## config.mk

```make
export PLATFORM = asap7
export DESIGN_NAME = cmd_controller
export DESIGN_NICKNAME = d
export VERILOG_FILES = /design/src/rtl/cmd_pkg.sv /design/src/rtl/byte_serializer.sv /design/src/rtl/cmd_controller.sv
export SDC_FILE = /design/constraint.sdc
export NUM_CORES = 1
export LEC_CHECK = 0
export BUFFER_PORTS_ARGS = -buffer_cell BUFx2_ASAP7_75t_R
export CAP_MARGIN = 20
export CORE_ASPECT_RATIO = 0.5
export CORE_MARGIN = 1.2
export CORE_UTILIZATION = 60
export CORNER = WC
export DETAILED_ROUTE_END_ITERATION = 10
export PLACE_DENSITY = 0.94
export SLEW_MARGIN = 40
export SYNTH_ARGS = -nofsm -noshare
export SYNTH_HDL_FRONTEND = slang
export SYNTH_HIERARCHICAL = 1
export SYNTH_MINIMUM_KEEP_SIZE = 0
export SYNTH_SLANG_ARGS = --single-unit
```

## constraint.sdc

```tcl
# times in ps, capacitances in fF
create_clock -name clk -period 830 [get_ports clk]
set_input_delay 124.5 -clock clk [delete_from_list [all_inputs] [get_ports clk]]
set_output_delay 124.5 -clock clk [all_outputs]
set_load 0.5 [all_outputs]
```

## src/rtl/cmd_pkg.sv

```systemverilog
// Shared definitions for the host command engine.
// Holds the command codes, the reply bytes, the status byte layout, the FSM
// state encoding and small sizing helpers.
package cmd_pkg;

  localparam logic [7:0] CMD_GET_SAMPLE = 8'h01;
  localparam logic [7:0] CMD_READ_CCD   = 8'h02;
  localparam logic [7:0] CMD_SHUTTER    = 8'h03;
  localparam logic [7:0] CMD_PELTIER    = 8'h04;
  localparam logic [7:0] CMD_STATUS     = 8'h05;

  localparam logic [7:0] ACK_BYTE = 8'hAA;
  localparam logic [7:0] NAK_BYTE = 8'hEE;

  // Status reply layout, MSB first: bit7 shutter, bit6 busy, bit5 overrun, bit4 timeout
  typedef struct packed {
    logic       shutter;
    logic       busy;
    logic       overrun;
    logic       timeout;
    logic [3:0] rsvd;
  } status_t;

  typedef enum logic [2:0] {
    S_IDLE,
    S_GET_ARG,
    S_EXEC,
    S_SEND,
    S_NAK,
    S_CCD_WAIT,
    S_CCD_STREAM,
    S_TRAILER
  } state_t;

  // Number of whole bytes needed to carry a value of the given bit width
  function automatic int unsigned bytes_for(input int unsigned bits);
    return (bits + 32'd7) / 32'd8;
  endfunction

  function automatic logic is_cmd(input logic [7:0] code);
    return (code >= CMD_GET_SAMPLE) && (code <= CMD_STATUS);
  endfunction

endpackage

```

## src/rtl/byte_serializer.sv

```systemverilog
// Parallel-to-byte serializer with a valid/ready byte output.
// A load captures a word and a byte count; bytes leave MSB first, one per
// accepted transfer, with no gap between bytes of the same word.
// Ports: clk, rst_n; i_load/i_word/i_len load request; o_data/o_valid/i_ready
// byte handshake; o_empty when nothing is queued; o_last on the final byte.
module byte_serializer #(
  parameter int unsigned WORD_BYTES = 2,
  parameter int unsigned LEN_W      = $clog2(WORD_BYTES + 1)
) (
  input  logic                    clk,
  input  logic                    rst_n,
  input  logic                    i_load,
  input  logic [WORD_BYTES*8-1:0] i_word,
  input  logic [LEN_W-1:0]        i_len,
  output logic [7:0]              o_data,
  output logic                    o_valid,
  input  logic                    i_ready,
  output logic                    o_empty,
  output logic                    o_last
);

  localparam int unsigned W_BITS = WORD_BYTES * 8;

  logic [W_BITS-1:0] r_shift;
  logic [LEN_W-1:0]  r_cnt;
  logic              r_valid;

  // Left-align the word on load so the top byte is always the next to send
  always_ff @(posedge clk or negedge rst_n) begin
    if (!rst_n) begin
      r_shift <= '0;
      r_cnt   <= '0;
      r_valid <= 1'b0;
    end else if (i_load) begin
      r_shift <= W_BITS'(i_word << ((WORD_BYTES - 32'(i_len)) * 32'd8));
      r_cnt   <= i_len;
      r_valid <= (i_len != '0);
    end else if (r_valid && i_ready) begin
      r_shift <= r_shift << 8;
      r_cnt   <= r_cnt - LEN_W'(1);
      r_valid <= (r_cnt != LEN_W'(1));
    end
  end

  assign o_data  = r_shift[W_BITS-1 -: 8];
  assign o_valid = r_valid;
  assign o_empty = ~r_valid;
  assign o_last  = (r_cnt == LEN_W'(1));

endmodule

```

## src/rtl/cmd_controller.sv

```systemverilog
// Host command engine between the FT245 byte interface and camera peripherals.
// Parses two-byte commands, returns sensor samples, drives CCD frame readout
// with a pixel-count trailer, and holds shutter/peltier settings.
// Ports: clk, rst_n; rx_data/rx_valid host bytes in; tx_data/tx_valid/tx_ready
// reply bytes out; sample_bus sensor channels; ccd_start/ccd_mode/ccd_busy
// frame control; pix_data/pix_valid/pix_ready pixel stream; shutter_open and
// peltier_duty held settings.
module cmd_controller
  import cmd_pkg::*;
#(
  parameter int unsigned N_CH      = 8,
  parameter int unsigned SAMPLE_W  = 10,
  parameter int unsigned PIX_W     = 16,
  parameter int unsigned TIMEOUT_W = 16
) (
  input  logic                     clk,
  input  logic                     rst_n,
  input  logic [7:0]               rx_data,
  input  logic                     rx_valid,
  output logic [7:0]               tx_data,
  output logic                     tx_valid,
  input  logic                     tx_ready,
  input  logic [N_CH*SAMPLE_W-1:0] sample_bus,
  output logic                     ccd_start,
  output logic [1:0]               ccd_mode,
  input  logic                     ccd_busy,
  input  logic [PIX_W-1:0]         pix_data,
  input  logic                     pix_valid,
  output logic                     pix_ready,
  output logic                     shutter_open,
  output logic [7:0]               peltier_duty
);

  localparam int unsigned S_BYTES    = bytes_for(SAMPLE_W);
  localparam int unsigned P_BYTES    = bytes_for(PIX_W);
  localparam int unsigned SP_BYTES   = (S_BYTES > P_BYTES) ? S_BYTES : P_BYTES;
  localparam int unsigned WORD_BYTES = (SP_BYTES > 32'd2) ? SP_BYTES : 32'd2;
  localparam int unsigned WORD_W     = WORD_BYTES * 8;
  localparam int unsigned LEN_W      = $clog2(WORD_BYTES + 1);

  state_t                r_state, w_state_nxt;
  logic [7:0]            r_cmd, r_arg;
  logic [TIMEOUT_W-1:0]  r_to_cnt;
  logic                  r_timeout, r_overrun, r_stat_clr;
  logic                  r_shutter, r_ccd_start, r_pix_ready;
  logic [7:0]            r_peltier;
  logic [1:0]            r_ccd_mode;
  logic [15:0]           r_pix_cnt;
  logic                  r_ld;
  logic [WORD_W-1:0]     r_ld_word;
  logic [LEN_W-1:0]      r_ld_len;

  logic                  w_ld_req, w_dir_ld;
  logic [WORD_W-1:0]     w_ld_word, w_dir_word, w_ser_word;
  logic [LEN_W-1:0]      w_ld_len, w_dir_len, w_ser_len;
  logic                  w_latch_cmd, w_latch_arg, w_to_expire, w_stat_req;
  logic                  w_exec_shutter, w_exec_peltier, w_exec_ccd;
  logic                  w_ser_load, w_ser_valid, w_ser_empty, w_ser_last;
  logic                  w_ser_empty_nxt, w_pix_acc, w_stat_clr, w_rx_drop, w_ch_ok;
  logic [7:0]            w_ser_data;
  logic [SAMPLE_W-1:0]   w_sample;
  status_t               w_status;

  // Selected sensor channel; only meaningful when the channel is in range
  always_comb begin
    w_sample = '0;
    for (int c = 0; c < int'(N_CH); c++) begin
      if (32'(r_arg) == 32'(c)) w_sample = sample_bus[c*SAMPLE_W +: SAMPLE_W];
    end
  end

  assign w_ch_ok    = (32'(r_arg) < N_CH);
  assign w_status   = {r_shutter, ccd_busy, r_overrun, r_timeout, 4'b0};
  assign w_pix_acc  = r_pix_ready && pix_valid;
  assign w_stat_clr = r_stat_clr && w_ser_valid && tx_ready;
  assign w_rx_drop  = rx_valid && (r_state != S_IDLE) && (r_state != S_GET_ARG);

  // Command replies load one cycle after EXEC; pixels and trailer load directly
  assign w_ser_load = r_ld | w_dir_ld;
  assign w_ser_word = w_dir_ld ? w_dir_word : r_ld_word;
  assign w_ser_len  = w_dir_ld ? w_dir_len  : r_ld_len;

  // Serializer will be empty next cycle: lets pix_ready be a registered output
  assign w_ser_empty_nxt = !w_ser_load &&
                           (w_ser_empty || (w_ser_valid && tx_ready && w_ser_last));

  always_ff @(posedge clk or negedge rst_n) begin
    if (!rst_n) r_state <= S_IDLE;
    else        r_state <= w_state_nxt;
  end

  // Next state and per-cycle control strobes
  always_comb begin
    w_state_nxt    = r_state;
    w_ld_req       = 1'b0;
    w_ld_word      = '0;
    w_ld_len       = '0;
    w_dir_ld       = 1'b0;
    w_dir_word     = '0;
    w_dir_len      = '0;
    w_latch_cmd    = 1'b0;
    w_latch_arg    = 1'b0;
    w_to_expire    = 1'b0;
    w_stat_req     = 1'b0;
    w_exec_shutter = 1'b0;
    w_exec_peltier = 1'b0;
    w_exec_ccd     = 1'b0;
    case (r_state)
      S_IDLE: begin
        if (rx_valid) begin
          if (is_cmd(rx_data)) begin
            w_latch_cmd = 1'b1;
            w_state_nxt = S_GET_ARG;
          end else begin
            w_ld_req    = 1'b1;
            w_ld_word   = WORD_W'(NAK_BYTE);
            w_ld_len    = LEN_W'(1);
            w_state_nxt = S_NAK;
          end
        end
      end
      S_GET_ARG: begin
        // An arriving byte beats a simultaneous expiry
        if (rx_valid) begin
          w_latch_arg = 1'b1;
          w_state_nxt = S_EXEC;
        end else if (r_to_cnt == '1) begin
          w_to_expire = 1'b1;
          w_state_nxt = S_IDLE;
        end
      end
      S_EXEC: begin
        w_ld_req    = 1'b1;
        w_ld_len    = LEN_W'(1);
        w_ld_word   = WORD_W'(ACK_BYTE);
        w_state_nxt = S_SEND;
        case (r_cmd)
          CMD_GET_SAMPLE: begin
            if (w_ch_ok) begin
              w_ld_word = WORD_W'(w_sample);
              w_ld_len  = LEN_W'(S_BYTES);
            end else begin
              w_ld_word   = WORD_W'(NAK_BYTE);
              w_state_nxt = S_NAK;
            end
          end
          CMD_SHUTTER: w_exec_shutter = 1'b1;
          CMD_PELTIER: w_exec_peltier = 1'b1;
          CMD_STATUS: begin
            w_ld_word  = WORD_W'(w_status);
            w_stat_req = 1'b1;
          end
          CMD_READ_CCD: begin
            w_ld_req    = 1'b0;
            w_exec_ccd  = 1'b1;
            w_state_nxt = S_CCD_WAIT;
          end
          default: begin
            w_ld_req    = 1'b0;
            w_state_nxt = S_IDLE;
          end
        endcase
      end
      S_SEND, S_NAK: begin
        if (!r_ld && w_ser_empty) w_state_nxt = S_IDLE;
      end
      S_CCD_WAIT: begin
        if (ccd_busy) w_state_nxt = S_CCD_STREAM;
      end
      S_CCD_STREAM: begin
        if (w_pix_acc) begin
          w_dir_ld   = 1'b1;
          w_dir_word = WORD_W'(pix_data);
          w_dir_len  = LEN_W'(P_BYTES);
        end else if (!ccd_busy && !pix_valid && w_ser_empty) begin
          w_dir_ld    = 1'b1;
          w_dir_word  = WORD_W'(r_pix_cnt);
          w_dir_len   = LEN_W'(2);
          w_state_nxt = S_TRAILER;
        end
      end
      S_TRAILER: begin
        if (w_ser_empty) w_state_nxt = S_IDLE;
      end
      default: w_state_nxt = S_IDLE;
    endcase
  end

  // Datapath registers, flags and held settings
  always_ff @(posedge clk or negedge rst_n) begin
    if (!rst_n) begin
      r_cmd       <= '0;
      r_arg       <= '0;
      r_to_cnt    <= '0;
      r_timeout   <= 1'b0;
      r_overrun   <= 1'b0;
      r_stat_clr  <= 1'b0;
      r_shutter   <= 1'b0;
      r_peltier   <= '0;
      r_ccd_mode  <= '0;
      r_ccd_start <= 1'b0;
      r_pix_cnt   <= '0;
      r_pix_ready <= 1'b0;
      r_ld        <= 1'b0;
      r_ld_word   <= '0;
      r_ld_len    <= '0;
    end else begin
      r_ld      <= w_ld_req;
      r_ld_word <= w_ld_word;
      r_ld_len  <= w_ld_len;
      if (w_latch_cmd) r_cmd <= rx_data;
      if (w_latch_arg) r_arg <= rx_data;
      if (w_latch_cmd)                r_to_cnt <= '0;
      else if (r_state == S_GET_ARG)  r_to_cnt <= r_to_cnt + TIMEOUT_W'(1);
      // New events after the status snapshot survive the clear
      r_timeout <= (r_timeout & ~w_stat_clr) | w_to_expire;
      r_overrun <= (r_overrun & ~w_stat_clr) | w_rx_drop;
      if (w_stat_req)      r_stat_clr <= 1'b1;
      else if (w_stat_clr) r_stat_clr <= 1'b0;
      if (w_exec_shutter) r_shutter <= r_arg[0];
      if (w_exec_peltier) r_peltier <= r_arg;
      if (w_exec_ccd)     r_ccd_mode <= r_arg[1:0];
      r_ccd_start <= w_exec_ccd;
      if (w_exec_ccd)     r_pix_cnt <= '0;
      else if (w_pix_acc) r_pix_cnt <= r_pix_cnt + 16'd1;
      r_pix_ready <= (w_state_nxt == S_CCD_STREAM) && w_ser_empty_nxt;
    end
  end

  byte_serializer #(
    .WORD_BYTES(WORD_BYTES),
    .LEN_W     (LEN_W)
  ) u_ser (
    .clk    (clk),
    .rst_n  (rst_n),
    .i_load (w_ser_load),
    .i_word (w_ser_word),
    .i_len  (w_ser_len),
    .o_data (w_ser_data),
    .o_valid(w_ser_valid),
    .i_ready(tx_ready),
    .o_empty(w_ser_empty),
    .o_last (w_ser_last)
  );

  assign tx_data      = w_ser_data;
  assign tx_valid     = w_ser_valid;
  assign ccd_start    = r_ccd_start;
  assign ccd_mode     = r_ccd_mode;
  assign pix_ready    = r_pix_ready;
  assign shutter_open = r_shutter;
  assign peltier_duty = r_peltier;

endmodule

```

# [Word-level counts from Yosys, hierarchy flattened]
# Index checks and enable logic that the tools add are counted.
[word_totals] output_inout_bits=22 ff_bits=105 input_bits=110
[op_classes] addsub=4 n_mux=73 n_reduce_logical=29 n_lt_le_gt_ge=3 eq_ne=24 n_bitwise=7 shifts=1
[op_table] operator="$mux 16" n=10
[op_table] operator="$mux 10" n=9
[op_table] operator="$eq 8x3->1 const B" n=6
[op_table] operator="$pmux 10 s2" n=2
[op_table] operator="$add 16x1->16 const B" n=2
[op_table] operator="$eq 8x2->1 const B" n=4
[op_table] operator="$shl 16x32->16" n=1
[op_table] operator="$mux 3" n=10
[op_table] operator="$mux 1" n=28
[op_table] operator="$pmux 3 s7" n=1
[op_table] operator="$eq 16x16->1 const B" n=1
[op_table] operator="$eq 8x1->1 const B" n=2
[op_table] operator="$mux 2" n=8
[op_table] operator="$mux 8" n=2
[op_table] operator="$eq 3x3->1 const B" n=5
[op_table] operator="$logic_and 1x1->1" n=13
[op_table] operator="$reduce_bool 2->1" n=5
[op_table] operator="$pmux 3 s3" n=1
[op_table] operator="$ge 8x1->1 const B" n=1
[op_table] operator="$le 8x3->1 const B" n=1
[op_table] operator="$logic_not 8->1" n=1
[op_table] operator="$lt 8x4->1 const B" n=1
[op_table] operator="$eq 3x2->1 const B" n=2
[op_table] operator="$logic_not 1->1" n=4
[op_table] operator="17 further kinds" n=21

# [Longest topological paths before layout]
[logic_depth] ltp_word=12 mapped_depth=12

# [By module]
# The synthesis kept the hierarchy.
[modules_own_cells] module="cmd_controller" n_inst=1 seq_area_each_um2=30.326 area_each_um2=76.224 cells_per_inst=566
[modules_own_cells] module="byte_serializer" n_inst=1 seq_area_each_um2=7.203 area_each_um2=15.994 cells_per_inst=108

# [Least setup slack after synthesis]
# OpenSTA, ideal clock, no wires.
[synth_timing] path_kind="input to register" start="input pix_valid" end="register u_ser.r_shift[10]" arrival_time_ps=551.5 stages=12 required_time_ps=790.7 setup_slack_ps=239.1 cell_sequence="BUFx3 -> INVx1 -> AND3x1 -> NOR2x1 -> NOR2x1 -> BUFx2 -> NOR2x1 -> INVx1 -> AND2x2 -> BUFx4f -> AOI22x1 -> AOI221x1"
[synth_via] elab_chain_cells=10 word_cells_on_any_way=20
[synth_rtl] item="start: declaration" line_no="cmd_controller.sv:28" text="input logic pix_valid,"
[synth_rtl] item="$logic_not 1->1" line_no="cmd_controller.sv:175" text="end else if (!ccd_busy && !pix_valid && w_ser_empty) begin"
[synth_rtl] item="$logic_and 1x1->1 (2 in series)" line_no="cmd_controller.sv:175"
[synth_rtl] item="$mux 1" line_no="cmd_controller.sv:175"
[synth_rtl] item="$mux 1" line_no="cmd_controller.sv:171" text="if (w_pix_acc) begin"
[synth_rtl] item="$mux 1" line_no="cmd_controller.sv:108" text="case (r_state)"
[synth_rtl] item="$mux 2 (*)" line_no="cmd_controller.sv:81" text="assign w_ser_len = w_dir_ld ? w_dir_len : r_ld_len;"
[synth_rtl] item="named net w_ser_len[0]" line_no="cmd_controller.sv:55" text="logic [LEN_W-1:0] w_ld_len, w_dir_len, w_ser_len;"
[synth_rtl] item="$sub 2x2->3 (*)" line_no="byte_serializer.sv:35" text="r_shift <= W_BITS'(i_word << ((WORD_BYTES - 32'(i_len)) * 32'd8));"
[synth_rtl] item="$shl 16x32->16 (*)" line_no="byte_serializer.sv:35"
[synth_rtl] item="$mux 16 (*)" line_no="byte_serializer.sv:34" text="end else if (i_load) begin"
[synth_rtl] item="end signal: assignment" line_no="byte_serializer.sv:35"
[synth_rtl] item="end signal: assignment" line_no="byte_serializer.sv:39" text="r_shift <= r_shift << 8;"
[synth_rtl] item="end: declaration" line_no="byte_serializer.sv:24" text="logic [W_BITS-1:0] r_shift;"
# Mark *: on every way through the listed nets, which the timed path passes. The rest lies on a longest branch.
# A chain may end at the register's enable or synchronous reset.

# [Worst setup path in the final report]
[layout_timing] start="register r_pix_ready (netlist: pix_ready)" end="register u_ser.r_shift[10]"
[layout_via] elab_chain_cells=7 word_cells_on_any_way=14
[layout_rtl] item="start: declaration" line_no="cmd_controller.sv:45" text="logic r_shutter, r_ccd_start, r_pix_ready;"
[layout_rtl] item="start signal: assignment" line_no="cmd_controller.sv:226" text="r_pix_ready <= (w_state_nxt == S_CCD_STREAM) && w_ser_empty_nxt;"
[layout_rtl] item="$logic_and 1x1->1 (*)" line_no="cmd_controller.sv:74" text="assign w_pix_acc = r_pix_ready && pix_valid;"
[layout_rtl] item="$mux 2 or $mux 1 (tied branches)" line_no="cmd_controller.sv:171"
[layout_rtl] item="$mux 2 or $mux 1 (tied branches)" line_no="cmd_controller.sv:108"
[layout_rtl] item="$mux 2 (*)" line_no="cmd_controller.sv:81"
[layout_rtl] item="named net w_ser_len[0]" line_no="cmd_controller.sv:55"
[layout_rtl] item="$sub 2x2->3 (*)" line_no="byte_serializer.sv:35"
[layout_rtl] item="$shl 16x32->16 (*)" line_no="byte_serializer.sv:35"
[layout_rtl] item="$mux 16 (*)" line_no="byte_serializer.sv:34"
# Marks and branches as above.

==> flow_summary.toml <==
[synthesis]
synthFlopType = "DFFASRHQNx1"
synth-seq-cells = 99
yosysTopAreaCell = "DFFASRHQNx1"
yosysSeqAreaShare = 0.4070
synth_area_um2 = 92.22
ys_types = 45
synth_cells = 674
async_flop_share = 1.000
avgSynthCellArea_um2 = 0.1368
ys_warn_count = 33
netlist_top_cells_area = "DFFASRHQNx1 41%, AND2x2 5.9%, AO21x1 5.3%"
yosys.area.top_type_share = 0.4070

[worst_setup_path]
crit_type = "reg -> reg"
cp_top_family = "simple AND/OR/NAND/NOR gates"
crit_start = "pix_ready$_DFF_PN0_"
cpMostUsedCell = "NOR2x1"
slowest_delay_ps = 109
critical_path_arrival_ps = 717
required_ps = 895
cp_cell_sequence = "INVx1, AND2x2, NOR2x1, NOR2x1, NOR2x1, INVx1, AND2x2, AOI22x1, AOI221x1"
end_kind = "flip-flop"
worst-path-buf-inv = 2
path_max_fanout = 18
cp-start-kind = "flip-flop"
crit_path_top_delay_cell = "DFFASRHQNx1"
reg2reg_from = "pix_ready$_DFF_PN0_"

[timing]
fin_skew_ps = 9.781
slew-limit-headroom = 0.4152
timing.final.crit_share = 0.7854
max_freq_mhz = 1534
holdWs_ps = 15.95
drv_slew = 0
setup_slack_ps = 178.1
tns_ps = 0
tightest_slew_ps = 187.1
layout_min_cycle_time_ps = 651.9
hold_viol_final = 0
rsz0062_at_grt = "no"
setup_viol = 0

[floorplanning]
row_count = 31
die_height_um = 11.17
die_area_um2 = 222.6
core_area_um2 = 146.0
die_x_um = 19.93
start_util = 0.6317
io_pins = 132

[pwr]
ir_worst_vdd_mv = 1.318
power_density_nw_per_um2 = 3383
leakagePower_nw = 1137
total_power_mw = 0.3632

[cts]
postCtsSetupRepairBufs = 0
path_clk_slew_ps = 50
cts_hold_buf = 0
cts_resized = 0
cts_tree = "built"
cts_buffer_depth = 2
numCtsBuffers = 9
clk_latency_ps = 101
cts_num_sinks = 99
cts_max_level = 3
root_buffer = "BUFx4"

[route]
dr.pass1.iters = 4
routed-via-count = 7218
highest_layer = "M5"
wl_m3_um = 972
first_iter_violations = 215
drtAntennaViolNets = 0
wl_um = 2054
drc_errors = 0
m2Wirelength_um = 661
wl_per_cell_um = 2.176
dr_wl_m4_um = 297
vias_per_cell = 7.646

[job]
maxCapViolCount = 0

[layout]
seq_area_um2 = 37.53
final_common_cell = "BUFx2"
num_antenna_cells = 0
fillers = 694
final_cell_mix = "132 x BUFx2, 99 x DFFASRHQNx1, 99 x TIEHIx1"
multi_input_area_um2 = 47.12
drive_above_1_share = 0.3662
finalNetCount = 987
final_util = 0.7353
syn_to_final_growth_pct = 16.41

[grt]
grt_pass1_vias = 6531
track_usage = 0.1099
grt_pass1_wl_um = 3168
grt_max_degree = 70
overflow = 0

[place]
gp_congestion = 0.6123
io_buffer_count = 131
dp_slack_ps = 165.1
dp_hpwl_um = 1599

[outcome]
status = "complete, no violations"

[hold_path]
hp-class = "in -> async"
==> layout make-up <==
| cell class | instances | share of cell area |
|---|---|---|
| Clock inverter | 5 | 0.004074 |
| Timing Repair Buffer | 151 | 0.1108 |
| Tie cell | 99 | 0.04034 |
| Clock buffer | 11 | 0.01182 |
| Tap cell | 62 | 0.01684 |
| Sequential cell | 99 | 0.3496 |
| Inverter | 66 | 0.02757 |
| Multi-Input combinational cell | 451 | 0.4390 |
==> metrics by stage <==
stage          std cells  area [um2]
5_1_grt              944       107.4
6_report             944       107.4
3_5_place_dp         920       104.4
2_1_floorplan        771       96.46
4_1_cts              936       106.1
3_3_place_gp         911       103.6
==> logic make-up (layout without fill, tap and decap cells) <==
kind of cell	Yosys count	after routing	share of synthesized area
other	2	99	0.0009486
xor gates and xnor gates	19	19	0.03320
DFF	99	99	0.4070
AOI/OAI and AO/OA	177	177	0.2204
buffers and inverters	122	233	0.08111
and+or+nand+nor	255	255	0.2574
==> synth_stat cells (2+ instances only) <==
| cell | instances |
|---|---|
| INVx2 | 2 |
| OAI21x1 | 7 |
| DFFASRHQNx1 | 99 |
| AO221x1 | 8 |
| NAND2x1 | 40 |
| OR4x1 | 10 |
| NOR2x1 | 25 |
| OA211x2 | 20 |
| AO21x1 | 56 |
| BUFx3 | 9 |
| OR5x1 | 6 |
| AND4x1 | 8 |
| OA33x2 | 2 |
| TIEHIx1 | 2 |
| AO32x1 | 17 |
| AND2x2 | 62 |
| NOR3x1 | 3 |
| AO22x1 | 6 |
| OA21x2 | 22 |
| AOI22x1 | 8 |
| AND5x1 | 4 |
| AO222x2 | 3 |
| AO21x2 | 2 |
| AOI211x1 | 3 |
| XNOR2x2 | 6 |
| AOI221x1 | 8 |
| XOR2x2 | 12 |
| INVx1 | 63 |
| AND3x1 | 49 |
| OR3x1 | 23 |
| AOI21x1 | 15 |
| BUFx2 | 44 |
| OR2x2 | 18 |
==> registers in the layout, indices dropped and copies added, names as in the netlist, 2 cells and up <==
| signal | flops |
|---|---|
| u_ser/r_cnt | 2 |
| r_cmd | 8 |
| ccd_mode | 2 |
| r_ld_len | 2 |
| r_pix_cnt | 16 |
| r_state | 3 |
| r_ld_word | 10 |
| r_arg | 8 |
| peltier_duty | 8 |
| u_ser/r_shift | 16 |
| r_to_cnt | 16 |
==> path summary, 6_finish.rpt <==
| check | depth (start not counted) | slack (ps) | end |
|---|---|---|---|
| max | 9 | 178 | u_ser/r_shift[10]$_DFFE_PN0P_ |
| min | 1 | 16 | r_pix_cnt[10]$_DFFE_PN0P_ |
| max reg2reg | 9 | 178 | u_ser/r_shift[10]$_DFFE_PN0P_ |
| min reg2reg | 1 | 87 | r_cmd[6]$_DFFE_PN0P_ |
| max in group asynchronous | 4 | 593 | r_arg[7]$_DFFE_PN0P_ |
| min in group clk | 2 | 50 | r_arg[6]$_DFFE_PN0P_ |
==> routing by layer <==
metal  up-vias  global-route usage
M4         118             0.02857
M1        2648                   -
M5           0             0.04739
M7           -                   0
M3         683              0.2116
M6           0                   0
M2        3769              0.2523
==> where the power goes <==
part | internal [mW] | total, mW | switching [mW] | leakage, nW
combinational | 0.0859 | 0.170 | 0.0837 | 906
clock | 0.0243 | 0.0619 | 0.0376 | 28.5
sequential | 0.108 | 0.131 | 0.0229 | 202
No activity file was read; power rests on OpenSTA's default activity.
